### config.mk
export PLATFORM = ihp-sg13g2
export DESIGN_NAME = isp_frame_ctrl_flat
export DESIGN_NICKNAME = d
export VERILOG_FILES = /design/src/rtl/isp_frame_ctrl_pkg.sv /design/src/rtl/isp_frame_ctrl_if.sv /design/src/rtl/isp_pix_cnt.sv /design/src/rtl/isp_frame_ctrl.sv /design/src/flat_wrapper.sv
export SDC_FILE = /design/constraint.sdc
export NUM_CORES = 1
export LEC_CHECK = 0
export BUFFER_PORTS_ARGS = -buffer_cell sg13g2_buf_4
export CAP_MARGIN = 20
export CORE_ASPECT_RATIO = 2
export CORE_UTILIZATION = 55
export CTS_CLUSTER_DIAMETER = 30
export DETAILED_ROUTE_END_ITERATION = 8
export MAX_ROUTING_LAYER = Metal4
export PLACE_DENSITY = 0.89
export SYNTH_ARGS = -nofsm -noshare
export SYNTH_HDL_FRONTEND = slang
export SYNTH_SLANG_ARGS = --single-unit
### constraint.sdc
create_clock -name sys_clk -period 1.7 [get_ports sys_clk]
set_input_delay 0.425 -clock sys_clk [delete_from_list [all_inputs] [get_ports sys_clk]]
set_output_delay 0.425 -clock sys_clk [all_outputs]
set_load 0.01 [all_outputs]
### src/rtl/isp_frame_ctrl_pkg.sv
// Shared types and constants for the ISP frame sequencer.
package isp_frame_ctrl_pkg;

    typedef enum logic [1:0] {
        StIdle   = 2'd0,
        StActive = 2'd1,
        StDrain  = 2'd2
    } state_e;

    localparam logic [1:0] MODE_RAW   = 2'd0;
    localparam logic [1:0] MODE_GRAY  = 2'd1;
    localparam logic [1:0] MODE_SOBEL = 2'd2;
    localparam logic [1:0] MODE_MORPH = 2'd3;

    localparam int unsigned FRAME_CNT_W = 16;
    localparam int unsigned GAP_CNT_W   = 16;

    // Counter width for values 0..n-1, never narrower than one bit.
    function automatic int unsigned cnt_width(input int unsigned n);
        return (n <= 1) ? 1 : $clog2(n);
    endfunction

endpackage

### src/rtl/isp_frame_ctrl_if.sv
// Control/status bundle between the camera capture side (master) and the frame sequencer (slave).
interface isp_frame_ctrl_if #(
    parameter int unsigned H_PIXEL = 640,
    parameter int unsigned V_PIXEL = 480
);
    import isp_frame_ctrl_pkg::*;

    localparam int unsigned XW = cnt_width(H_PIXEL);
    localparam int unsigned YW = cnt_width(V_PIXEL);

    logic                   frame_start;
    logic                   wr_en;
    logic [1:0]             mode_req;
    logic                   mode_req_vld;
    logic                   err_clr;
    logic [1:0]             mode_active;
    logic                   isp_en;
    logic [XW-1:0]          pix_x;
    logic [YW-1:0]          pix_y;
    logic                   frame_done;
    logic [FRAME_CNT_W-1:0] frame_cnt;
    logic                   err_frame;
    logic                   err_timeout;

    modport master (
        output frame_start, wr_en, mode_req, mode_req_vld, err_clr,
        input  mode_active, isp_en, pix_x, pix_y, frame_done, frame_cnt, err_frame, err_timeout
    );

    modport slave (
        input  frame_start, wr_en, mode_req, mode_req_vld, err_clr,
        output mode_active, isp_en, pix_x, pix_y, frame_done, frame_cnt, err_frame, err_timeout
    );

endinterface

### src/rtl/isp_pix_cnt.sv
// Raster x/y position counter with synchronous clear and last-pixel flag.
module isp_pix_cnt
    import isp_frame_ctrl_pkg::*;
#(
    parameter int unsigned H_PIXEL = 640,
    parameter int unsigned V_PIXEL = 480,
    parameter int unsigned XW      = cnt_width(H_PIXEL),
    parameter int unsigned YW      = cnt_width(V_PIXEL)
) (
    input  logic          clk_i,
    input  logic          rst_ni,
    input  logic          clr_i,
    input  logic          inc_i,
    output logic [XW-1:0] x_o,
    output logic [YW-1:0] y_o,
    output logic          last_o
);

    localparam logic [XW-1:0] XMax = XW'(H_PIXEL - 1);
    localparam logic [YW-1:0] YMax = YW'(V_PIXEL - 1);

    logic [XW-1:0] x_q;
    logic [YW-1:0] y_q;

    always_ff @(posedge clk_i or negedge rst_ni) begin
        if (!rst_ni) begin
            x_q <= '0;
            y_q <= '0;
        end else if (clr_i) begin
            x_q <= '0;
            y_q <= '0;
        end else if (inc_i) begin
            if (x_q == XMax) begin
                x_q <= '0;
                y_q <= (y_q == YMax) ? '0 : y_q + YW'(1);
            end else begin
                x_q <= x_q + XW'(1);
            end
        end
    end

    assign x_o    = x_q;
    assign y_o    = y_q;
    assign last_o = (x_q == XMax) && (y_q == YMax);

endmodule

### src/rtl/isp_frame_ctrl.sv
// Frame-level sequencer for the ISP chain: pixel tracking, pipeline drain, frame-aligned mode switch.
// Optional wr_en gap watchdog is built when ISP_TIMEOUT_EN is defined.
module isp_frame_ctrl
    import isp_frame_ctrl_pkg::*;
#(
    parameter int unsigned H_PIXEL     = 640,
    parameter int unsigned V_PIXEL     = 480,
    parameter int unsigned DRAIN_CYC   = 1300,
    parameter int unsigned TIMEOUT_CYC = 65535
) (
    input  logic            sys_clk,
    input  logic            sys_rst_n,
    isp_frame_ctrl_if.slave ctrl_io
);

    localparam int unsigned XW = cnt_width(H_PIXEL);
    localparam int unsigned YW = cnt_width(V_PIXEL);
    localparam int unsigned DW = cnt_width(DRAIN_CYC);
    localparam logic [DW-1:0] DrainLoad = DW'(DRAIN_CYC - 1);

    if (DRAIN_CYC == 0 || TIMEOUT_CYC == 0) begin : g_param_chk
        $error("isp_frame_ctrl: DRAIN_CYC and TIMEOUT_CYC must be at least 1");
    end

    state_e                 state_q;
    logic [DW-1:0]          drain_q;
    logic [1:0]             mode_active_q, pend_q;
    logic                   pend_vld_q;
    logic                   isp_en_q, frame_done_q, err_frame_q;
    logic [FRAME_CNT_W-1:0] frame_cnt_q;

    logic          drain_end, apply, pix_clr, pix_inc, pix_last, timeout;
    logic [XW-1:0] pix_x;
    logic [YW-1:0] pix_y;

    always_comb begin
        // A frame_start during drain completes the frame early and restarts capture.
        drain_end = (state_q == StDrain) && ((drain_q == '0) || ctrl_io.frame_start);
        apply     = ((state_q == StIdle) && ctrl_io.frame_start) || drain_end;
        pix_clr   = ctrl_io.frame_start || timeout;
        pix_inc   = (state_q == StActive) && ctrl_io.wr_en && !ctrl_io.frame_start;
    end

    isp_pix_cnt #(
        .H_PIXEL (H_PIXEL),
        .V_PIXEL (V_PIXEL),
        .XW      (XW),
        .YW      (YW)
    ) u_pix_cnt (
        .clk_i  (sys_clk),
        .rst_ni (sys_rst_n),
        .clr_i  (pix_clr),
        .inc_i  (pix_inc),
        .x_o    (pix_x),
        .y_o    (pix_y),
        .last_o (pix_last)
    );

    always_ff @(posedge sys_clk or negedge sys_rst_n) begin
        if (!sys_rst_n) begin
            state_q       <= StIdle;
            drain_q       <= '0;
            mode_active_q <= MODE_RAW;
            pend_q        <= MODE_RAW;
            pend_vld_q    <= 1'b0;
            isp_en_q      <= 1'b0;
            frame_done_q  <= 1'b0;
            frame_cnt_q   <= '0;
            err_frame_q   <= 1'b0;
        end else begin
            frame_done_q <= 1'b0;
            case (state_q)
                StIdle: begin
                    if (ctrl_io.frame_start) begin
                        state_q  <= StActive;
                        isp_en_q <= 1'b1;
                    end
                end
                StActive: begin
                    if (timeout) begin
                        state_q  <= StIdle;
                        isp_en_q <= 1'b0;
                    end else if (pix_inc && pix_last) begin
                        state_q <= StDrain;
                        drain_q <= DrainLoad;
                    end
                end
                StDrain: begin
                    if (drain_end) begin
                        state_q  <= ctrl_io.frame_start ? StActive : StIdle;
                        isp_en_q <= ctrl_io.frame_start;
                    end else begin
                        drain_q <= drain_q - DW'(1);
                    end
                end
                default: begin
                    state_q  <= StIdle;
                    isp_en_q <= 1'b0;
                end
            endcase

            if (drain_end) begin
                frame_done_q <= 1'b1;
                frame_cnt_q  <= frame_cnt_q + FRAME_CNT_W'(1);
            end

            if (apply && pend_vld_q) begin
                mode_active_q <= pend_q;
            end
            // A request landing on an apply cycle survives for the next boundary.
            if (ctrl_io.mode_req_vld) begin
                pend_q     <= ctrl_io.mode_req;
                pend_vld_q <= 1'b1;
            end else if (apply) begin
                pend_vld_q <= 1'b0;
            end

            if ((state_q == StActive) && ctrl_io.frame_start) begin
                err_frame_q <= 1'b1;
            end else if (ctrl_io.err_clr) begin
                err_frame_q <= 1'b0;
            end
        end
    end

`ifdef ISP_TIMEOUT_EN
    logic [GAP_CNT_W-1:0] gap_q;
    logic                 err_timeout_q;

    assign timeout = (state_q == StActive) && !ctrl_io.wr_en && !ctrl_io.frame_start &&
                     (gap_q == GAP_CNT_W'(TIMEOUT_CYC - 1));

    always_ff @(posedge sys_clk or negedge sys_rst_n) begin
        if (!sys_rst_n) begin
            gap_q         <= '0;
            err_timeout_q <= 1'b0;
        end else begin
            if ((state_q != StActive) || ctrl_io.wr_en || ctrl_io.frame_start) begin
                gap_q <= '0;
            end else begin
                gap_q <= gap_q + GAP_CNT_W'(1);
            end
            if (timeout) begin
                err_timeout_q <= 1'b1;
            end else if (ctrl_io.err_clr) begin
                err_timeout_q <= 1'b0;
            end
        end
    end

    assign ctrl_io.err_timeout = err_timeout_q;
`else
    assign timeout             = 1'b0;
    assign ctrl_io.err_timeout = 1'b0;
`endif

    assign ctrl_io.mode_active = mode_active_q;
    assign ctrl_io.isp_en      = isp_en_q;
    assign ctrl_io.pix_x       = pix_x;
    assign ctrl_io.pix_y       = pix_y;
    assign ctrl_io.frame_done  = frame_done_q;
    assign ctrl_io.frame_cnt   = frame_cnt_q;
    assign ctrl_io.err_frame   = err_frame_q;

endmodule
### src/flat_wrapper.sv
// flat-port wrapper written by rule: the top's interface ports become plain ports
module isp_frame_ctrl_flat import isp_frame_ctrl_pkg::*;
#(
    parameter int unsigned H_PIXEL     = 640,
    parameter int unsigned V_PIXEL     = 480,
    parameter int unsigned DRAIN_CYC   = 1300,
    parameter int unsigned TIMEOUT_CYC = 65535
)
  (sys_clk, sys_rst_n, ctrl_io_frame_start, ctrl_io_wr_en, ctrl_io_mode_req, ctrl_io_mode_req_vld, ctrl_io_err_clr, ctrl_io_mode_active, ctrl_io_isp_en, ctrl_io_pix_x, ctrl_io_pix_y, ctrl_io_frame_done, ctrl_io_frame_cnt, ctrl_io_err_frame, ctrl_io_err_timeout);
  isp_frame_ctrl_if #(.H_PIXEL(H_PIXEL), .V_PIXEL(V_PIXEL)) ctrl_io_i ();
  input  logic sys_clk;
  input  logic sys_rst_n;
  input wire logic [$bits(ctrl_io_i.frame_start)-1:0] ctrl_io_frame_start;
  input wire logic [$bits(ctrl_io_i.wr_en)-1:0] ctrl_io_wr_en;
  input wire logic [$bits(ctrl_io_i.mode_req)-1:0] ctrl_io_mode_req;
  input wire logic [$bits(ctrl_io_i.mode_req_vld)-1:0] ctrl_io_mode_req_vld;
  input wire logic [$bits(ctrl_io_i.err_clr)-1:0] ctrl_io_err_clr;
  output wire logic [$bits(ctrl_io_i.mode_active)-1:0] ctrl_io_mode_active;
  output wire logic [$bits(ctrl_io_i.isp_en)-1:0] ctrl_io_isp_en;
  output wire logic [$bits(ctrl_io_i.pix_x)-1:0] ctrl_io_pix_x;
  output wire logic [$bits(ctrl_io_i.pix_y)-1:0] ctrl_io_pix_y;
  output wire logic [$bits(ctrl_io_i.frame_done)-1:0] ctrl_io_frame_done;
  output wire logic [$bits(ctrl_io_i.frame_cnt)-1:0] ctrl_io_frame_cnt;
  output wire logic [$bits(ctrl_io_i.err_frame)-1:0] ctrl_io_err_frame;
  output wire logic [$bits(ctrl_io_i.err_timeout)-1:0] ctrl_io_err_timeout;
  assign ctrl_io_i.frame_start = ctrl_io_frame_start;
  assign ctrl_io_i.wr_en = ctrl_io_wr_en;
  assign ctrl_io_i.mode_req = ctrl_io_mode_req;
  assign ctrl_io_i.mode_req_vld = ctrl_io_mode_req_vld;
  assign ctrl_io_i.err_clr = ctrl_io_err_clr;
  assign ctrl_io_mode_active = ctrl_io_i.mode_active;
  assign ctrl_io_isp_en = ctrl_io_i.isp_en;
  assign ctrl_io_pix_x = ctrl_io_i.pix_x;
  assign ctrl_io_pix_y = ctrl_io_i.pix_y;
  assign ctrl_io_frame_done = ctrl_io_i.frame_done;
  assign ctrl_io_frame_cnt = ctrl_io_i.frame_cnt;
  assign ctrl_io_err_frame = ctrl_io_i.err_frame;
  assign ctrl_io_err_timeout = ctrl_io_i.err_timeout;
  isp_frame_ctrl #(.H_PIXEL(H_PIXEL), .V_PIXEL(V_PIXEL), .DRAIN_CYC(DRAIN_CYC), .TIMEOUT_CYC(TIMEOUT_CYC)) u_core (.sys_clk(sys_clk), .sys_rst_n(sys_rst_n), .ctrl_io(ctrl_io_i));
endmodule
==> impl_metrics.py, run 1 <==
metrics = {
    "routing": {
        "drtAntennaViolNets": 0,
        "vias": 2145,
        "routed_wl_um": 8596,
        "drc": 0,
        "first_pass_iters": 4,
        "vias_per_cell": 6.365,
        "detail_route.wl_per_cell_um": 25.51,
        "drtIter0Drc": 158,
    },
    "placed_design": {
        "io_buffers": 47,
        "dp.cells": 328,
        "dp_hpwl_um": 6966,
        "place_congestion": 0.5885,
    },
    "clocking": {
        "clock_sinks": 56,
        "cts_hold_buf": 0,
        "cts_resized": 0,
        "cts_buffers": 9,
        "cts_tree": "built",
        "clock_path_buffers": 2,
        "insertion_delay_ns": 0.23,
        "htreeDepth": 3,
        "root_buffer": "buf_4",
        "cts_setup_buffers": 0,
        "path_clk_slew_ns": 0.05,
    },
    "logic_synthesis": {
        "syn-mean-instance-area_sq_um": 18.52,
        "synth_common_cells": "dfrbpq_1, nor2_1, nand2_1, nand3_1, xnor2_1",
        "ys_seq_area_share_pct": 56.55,
        "synth_top_area_cell": "dfrbpq_1",
        "synth_most_common_cell": "dfrbpq_1",
        "synth.distinct_cells": 31,
        "synth_seq_cells": 56,
        "synth_ff_type": "dfrbpq_1",
        "syn_inst": 262,
        "netlist.area_leader.share_pct": 56.55,
        "synth_area_sq_mm": 0.004852,
        "synth_nets": 270,
        "yosysWarnings": 1,
        "netlist_top_cells_area": "dfrbpq_1, xnor2_1, xor2_1",
    },
    "critical_path": {
        "timing.rr.end": "u_core.ctrl_io.frame_cnt[13]",
        "crit_type": "reg -> reg",
        "r2r_slack_ns": 0.22,
        "crit_path_start_kind": "register",
        "startpoint": "u_core.drain_q[4]",
        "cp-end-kind": "register",
        "timing.rr.start": "u_core.drain_q[4]",
        "worst_ep_arrival_time_ns": 1.60,
        "cp_max_fo": 8,
        "rr_worst_depth": 7,
        "cp.required_ns": 1.82,
    },
    "sta": {
        "slew_viol_final": 0,
        "maxSlewHeadroom_pct": 86.81,
        "fin_worst_skew_ns": 0.004351,
        "setup_viol": 0,
        "hold_viol": 0,
        "period_share_pct": 87.04,
        "post-route-min-period_ns": 1.480,
        "worst_slew_pin_slew_ns": 0.3308,
        "rsz0062_at_grt": "no",
        "max_freq_ghz": 0.6758,
        "tns_ns": 0,
        "drv_fanout": 0,
    },
    "die": {
        "io_pins": 49,
        "die_h_um": 167.8,
        "core_area_sq_mm": 0.008451,
        "initial_core_util_pct": 57.41,
        "taps": 0,
        "die_area_sq_mm": 0.01702,
        "core.rowCount": 34,
        "die_w_um": 101.4,
    },
    "worst_hold_path": {
        "whs_path_depth": 1,
        "holdCritPathClass": "reg -> reg",
        "hp-start": "u_core.ctrl_io.frame_cnt[15]",
        "holdPathEnd": "u_core.ctrl_io.frame_cnt[15]",
    },
    "global_routing": {
        "grt_max_degree": 9,
        "antenna_found_initial": 0,
        "grt_pass1_vias": 2081,
        "grt.overflow.total": 0,
        "grt_use_total_pct": 10.36,
        "grt_pass1_wl_um": 13950,
    },
    "power": {
        "switching_share_pct": 13.09,
        "power.share.clock_pct": 19.7,
        "combPwrFrac_pct": 3.0,
        "p_int_mw": 1.979,
        "power.leakage_nw": 196.5,
        "pwr_density_cell_mw_per_mm2": 393.1,
        "seqPwrFrac_pct": 77.3,
        "p_total_mw": 2.277,
        "peakVddDrop_mv": 7.986,
        "power.switching_mw": 0.2982,
    },
    "final_layout": {
        "fin_cells": 337,
        "n_antenna_cell": 0,
        "synthToLayoutAreaGrowth_pct": 19.41,
        "nets": 347,
        "drive_above_1_share_pct": 18.40,
    },
    "run_status": {
        "outcome": "finished, final reports clean",
    },
    "flow_run": {
        "maxCapViolCount": 0,
    },
}
## critical path, cell delays in order (launching register included)
cell and delay, ns:
dfrbpq_1 0.22, nor4_1 0.29, nand3_1 0.14, buf_1 0.16
a21oi_2 0.10, buf_1 0.18, nand4_1 0.17, xnor2_1 0.12
## cells by family after synthesis
family,Yosys count,synth area share [%]
simple gates,112,21.43
other cells,1,0.1496
compound gates,36,7.474
flops,56,56.55
buf+inv,20,2.880
mux,6,2.244
xor+xnor,31,9.275
## area by class of cell
| class | count | area (sq um) |
|---|---|---|
| sequential | 56 | 2743 |
| fill | 419 | 2658 |
| clock buffer | 9 | 130.6 |
| timing repair buffer | 71 | 863.7 |
| tie | 1 | 7.258 |
| inverter | 15 | 87.09 |
| multi-input combinational | 185 | 1961 |
## power groups by stage
stage | combinational [mW] | sequential [mW] | clock (mW)
finish | 0.0691 | 1.76 | 0.448
global route | 0.0762 | 1.76 | 0.501
CTS | 0.0702 | 1.76 | 0.461
detailed placement | 0.0698 | 1.78 | 0
global placement | 0.0686 | 1.78 | 0
floorplan | 0.0200 | 1.79 | 0
## worst max path at each step
stage | end | slack [ns] | cells past startpoint
after floorplan | u_core.drain_q[2] | 0.19 | 5
after global placement | u_core.u_pix_cnt.x_o[9] | 0.22 | 6
after detailed placement | u_core.u_pix_cnt.x_o[9] | 0.15 | 6
after CTS | u_core.ctrl_io.frame_cnt[13] | 0.25 | 7
after global routing | u_core.ctrl_io.frame_cnt[13] | 0.11 | 7
final | u_core.ctrl_io.frame_cnt[13] | 0.22 | 7
## cells in the final DEF (no fill, tap or decap), drive strengths merged
master and n:
buf 80, dfrbpq 56, nor2 22, nand2 20, nand3 18, xnor2 18
o21ai 16, inv 15, nand4 14, xor2 13, a21oi 8, a22oi 7
and2 7, nand2b 6, mux2 6, nor4 6, nor2b 5, a21o 5
nor3 4, nand3b 3, and4 3, and3 2, or4 1, or3 1
tielo 1
## metrics by stage
stage	hold slack (ns)	util, %	cell area (sq um)	setup WS (ns)
2_1_floorplan	0.2752	-	4852	0.1939
3_3_place_gp	0.2740	67.00	5663	0.2168
3_5_place_dp	0.2775	67.00	5663	0.1517
4_1_cts	0.2920	68.55	5793	0.2495
5_1_grt	0.3224	68.55	5793	0.1142
6_report	0.2864	68.55	5793	0.2202
## flip-flops by register name, summed over array words and instances, names as in the netlist, 2 cells and up
signal,cells
u_core.ctrl_io.frame_cnt,16
u_core.drain_q,11
u_core.u_pix_cnt.x_o,10
u_core.u_pix_cnt.y_o,9
u_core.ctrl_io.mode_active,2
u_core.pend_q,2
u_core.state_q,2
## layer usage
metal,track usage [%],up-vias,wire [um]
Metal2,23.70,984,5300
Metal4,0,0,312
Metal5,-,-,0
Metal3,8.189,49,2983
Metal1,-,1112,-
No activity file was read; power rests on OpenSTA's default activity.
==> run 2: changes to the inputs <==
clock period = 1.4 ns   (was 1.7 ns; I/O delays follow)
==> impl_metrics.py, run 2 (same netlist as run 1, synthesis figures left out) <==
metrics = {
    "worst_hold_path": {
        "whs_path_depth": 1,
        "holdCritPathClass": "reg -> reg",
        "hp-start": "u_core.ctrl_io.frame_cnt[15]",
        "holdPathEnd": "u_core.ctrl_io.frame_cnt[15]",
    },
    "power": {
        "combPwrFrac_pct": 3.1,
        "p_int_mw": 2.405,
        "pwr_density_cell_mw_per_mm2": 468.0,
        "power.leakage_nw": 195.8,
        "switching_share_pct": 13.26,
        "peakVddDrop_mv": 5.230,
        "p_total_mw": 2.772,
        "power.switching_mw": 0.3677,
        "power.share.clock_pct": 19.8,
        "seqPwrFrac_pct": 77.1,
    },
    "final_layout": {
        "final_common_cell": "buf_4",
        "design_area_sq_mm": 0.005924,
        "largest_reg_flops": 16,
        "synthToLayoutAreaGrowth_pct": 22.10,
        "nets": 359,
        "drive_above_1_share_pct": 20.34,
        "n_antenna_cell": 0,
        "fillers": 396,
        "layout_common_cells": "buf_4, dfrbpq_1, buf_1",
    },
    "die": {
        "die_h_um": 167.8,
        "core_area_sq_mm": 0.008451,
        "die_w_um": 101.4,
        "core.rowCount": 34,
        "die_area_sq_mm": 0.01702,
        "initial_core_util_pct": 57.41,
        "taps": 0,
        "io_pins": 49,
    },
    "sta": {
        "worst_slew_pin_slew_ns": 0.2347,
        "max_freq_ghz": 0.7612,
        "fin_ws_ns": 0.08634,
        "maxSlewHeadroom_pct": 90.64,
        "rsz0062_at_grt": "no",
        "slew_viol_final": 0,
        "tns_ns": 0,
        "fin_worst_skew_ns": 0.004577,
        "drv_fanout": 0,
        "period_share_pct": 93.83,
        "hold_viol": 0,
        "post-route-min-period_ns": 1.314,
        "setup_viol": 0,
    },
    "critical_path": {
        "crit_path_start_kind": "register",
        "timing.rr.start": "u_core.drain_q[8]",
        "cp-end-kind": "register",
        "worst_ep_arrival_time_ns": 1.42,
        "r2r_slack_ns": 0.09,
        "cpPeakStageDelay_ns": 0.24,
        "crit_type": "reg -> reg",
        "cp.required_ns": 1.51,
        "path_delay_family": "simple AND/OR/NAND/NOR gates",
        "path_cells": "nor3_1 > nand3_1 > buf_2 > a21oi_2 > buf_1 > nand4_1 > xnor2_1",
        "slowest_stage": "dfrbpq_1",
        "timing.rr.end": "u_core.ctrl_io.frame_cnt[7]",
        "cp_max_fo": 7,
        "path_buf_inv": 2,
        "rr_worst_depth": 7,
    },
    "clocking": {
        "clock_path_buffers": 2,
        "clock_sinks": 56,
        "htreeDepth": 3,
        "cts_tree": "built",
        "root_buffer": "buf_4",
        "cts_buffers": 9,
        "insertion_delay_ns": 0.23,
        "cts_hold_buf": 0,
        "path_clk_slew_ns": 0.05,
    },
    "placed_design": {
        "dp_hpwl_um": 7006,
        "place_worst_setup_slack_ns": -0.02054,
        "dpl_cell_area_sq_mm": 0.005750,
        "place_congestion": 0.5994,
        "io_buffers": 47,
    },
    "global_routing": {
        "grt_pass1_wl_um": 14250,
        "grt.overflow.total": 0,
        "busiest_layer": "Metal2",
        "grt.metal4_usage_pct": 0.1717,
        "antenna_found_initial": 0,
        "grt_pass1_vias": 2167,
        "grt_use_metal3_pct": 8.711,
        "grt_use_total_pct": 10.64,
        "grt_util_metal2_pct": 23.76,
        "grt_max_degree": 9,
    },
    "routing": {
        "first_pass_iters": 4,
        "drtIter0Drc": 136,
        "vias_per_cell": 6.358,
        "vias": 2219,
        "detail_route.wl_per_cell_um": 25.41,
        "routed_wl_um": 8868,
        "drtAntennaViolNets": 0,
        "drc": 0,
    },
    "run_status": {
        "outcome": "finished, final reports clean",
    },
    "flow_run": {
        "maxCapViolCount": 0,
    },
}
run 2: through the flow:
step / util, % / std cells / hold slack (ns)
after floorplan: - / 262 / 0.2752
after global placement: 68.03 / 338 / 0.2739
after detailed placement: 68.03 / 338 / 0.2799
after CTS: 69.58 / 347 / 0.2904
after global routing: 70.09 / 349 / 0.2792
final: 70.09 / 349 / 0.2891
run 2: metal layers:
metal	up-vias	wire, um	share of wire, %
Metal5	-	0	0
Metal2	1013	5349	60
Metal4	0	390	4.4
Metal1	1137	-	-
Metal3	69	3128	35
run 2: timing repair:
action,in CTS,in global routing
endpoints found under the setup margin,0,21
resized for setup,0,5
setup buffers,0,2
run 2: worst max-delay path by stage:
stage | slack (ns) | endpoint | cells after the start | start
2_1_floorplan | -0.009 | u_core.drain_q[0] | 6 | ctrl_io_wr_en
3_3_place_gp | 0.03 | u_core.u_pix_cnt.x_o[9] | 8 | ctrl_io_wr_en
3_5_place_dp | -0.02 | u_core.u_pix_cnt.x_o[9] | 8 | ctrl_io_wr_en
4_1_cts | 0.01 | u_core.ctrl_io.frame_cnt[7] | 6 | u_core.drain_q[4]
5_1_grt | 0.003 | u_core.ctrl_io.frame_cnt[7] | 7 | u_core.drain_q[8]
6_report | 0.09 | u_core.ctrl_io.frame_cnt[7] | 7 | u_core.drain_q[8]
run 2: power by group through the flow:
stage / combinational (mW) / clock, mW / sequential, mW
2_1_floorplan: 0.0243 / 0 / 2.17
3_3_place_gp: 0.0844 / 0 / 2.17
3_5_place_dp: 0.0866 / 0 / 2.17
4_1_cts: 0.0870 / 0.565 / 2.14
5_1_grt: 0.0934 / 0.619 / 2.13
6_report: 0.0866 / 0.549 / 2.14
run 2: worst register-to-register path, stage delays in order, from the launching register on:
cell and delay (ns):
dfrbpq_1 0.24, nor3_1 0.21, nand3_1 0.12, buf_2 0.11, a21oi_2 0.12, buf_1 0.13
nand4_1 0.14, xnor2_1 0.13
run 2: final cells by class:
type                       instances  area, sq um  share of cell area, %
multi-input combinational        185         1983                  33.48
sequential                        56         2747                  46.37
timing repair buffer              83        968.9                  16.36
tie                                1        7.258                 0.1225
clock buffer                       9        130.6                  2.205
inverter                          15        87.09                  1.470
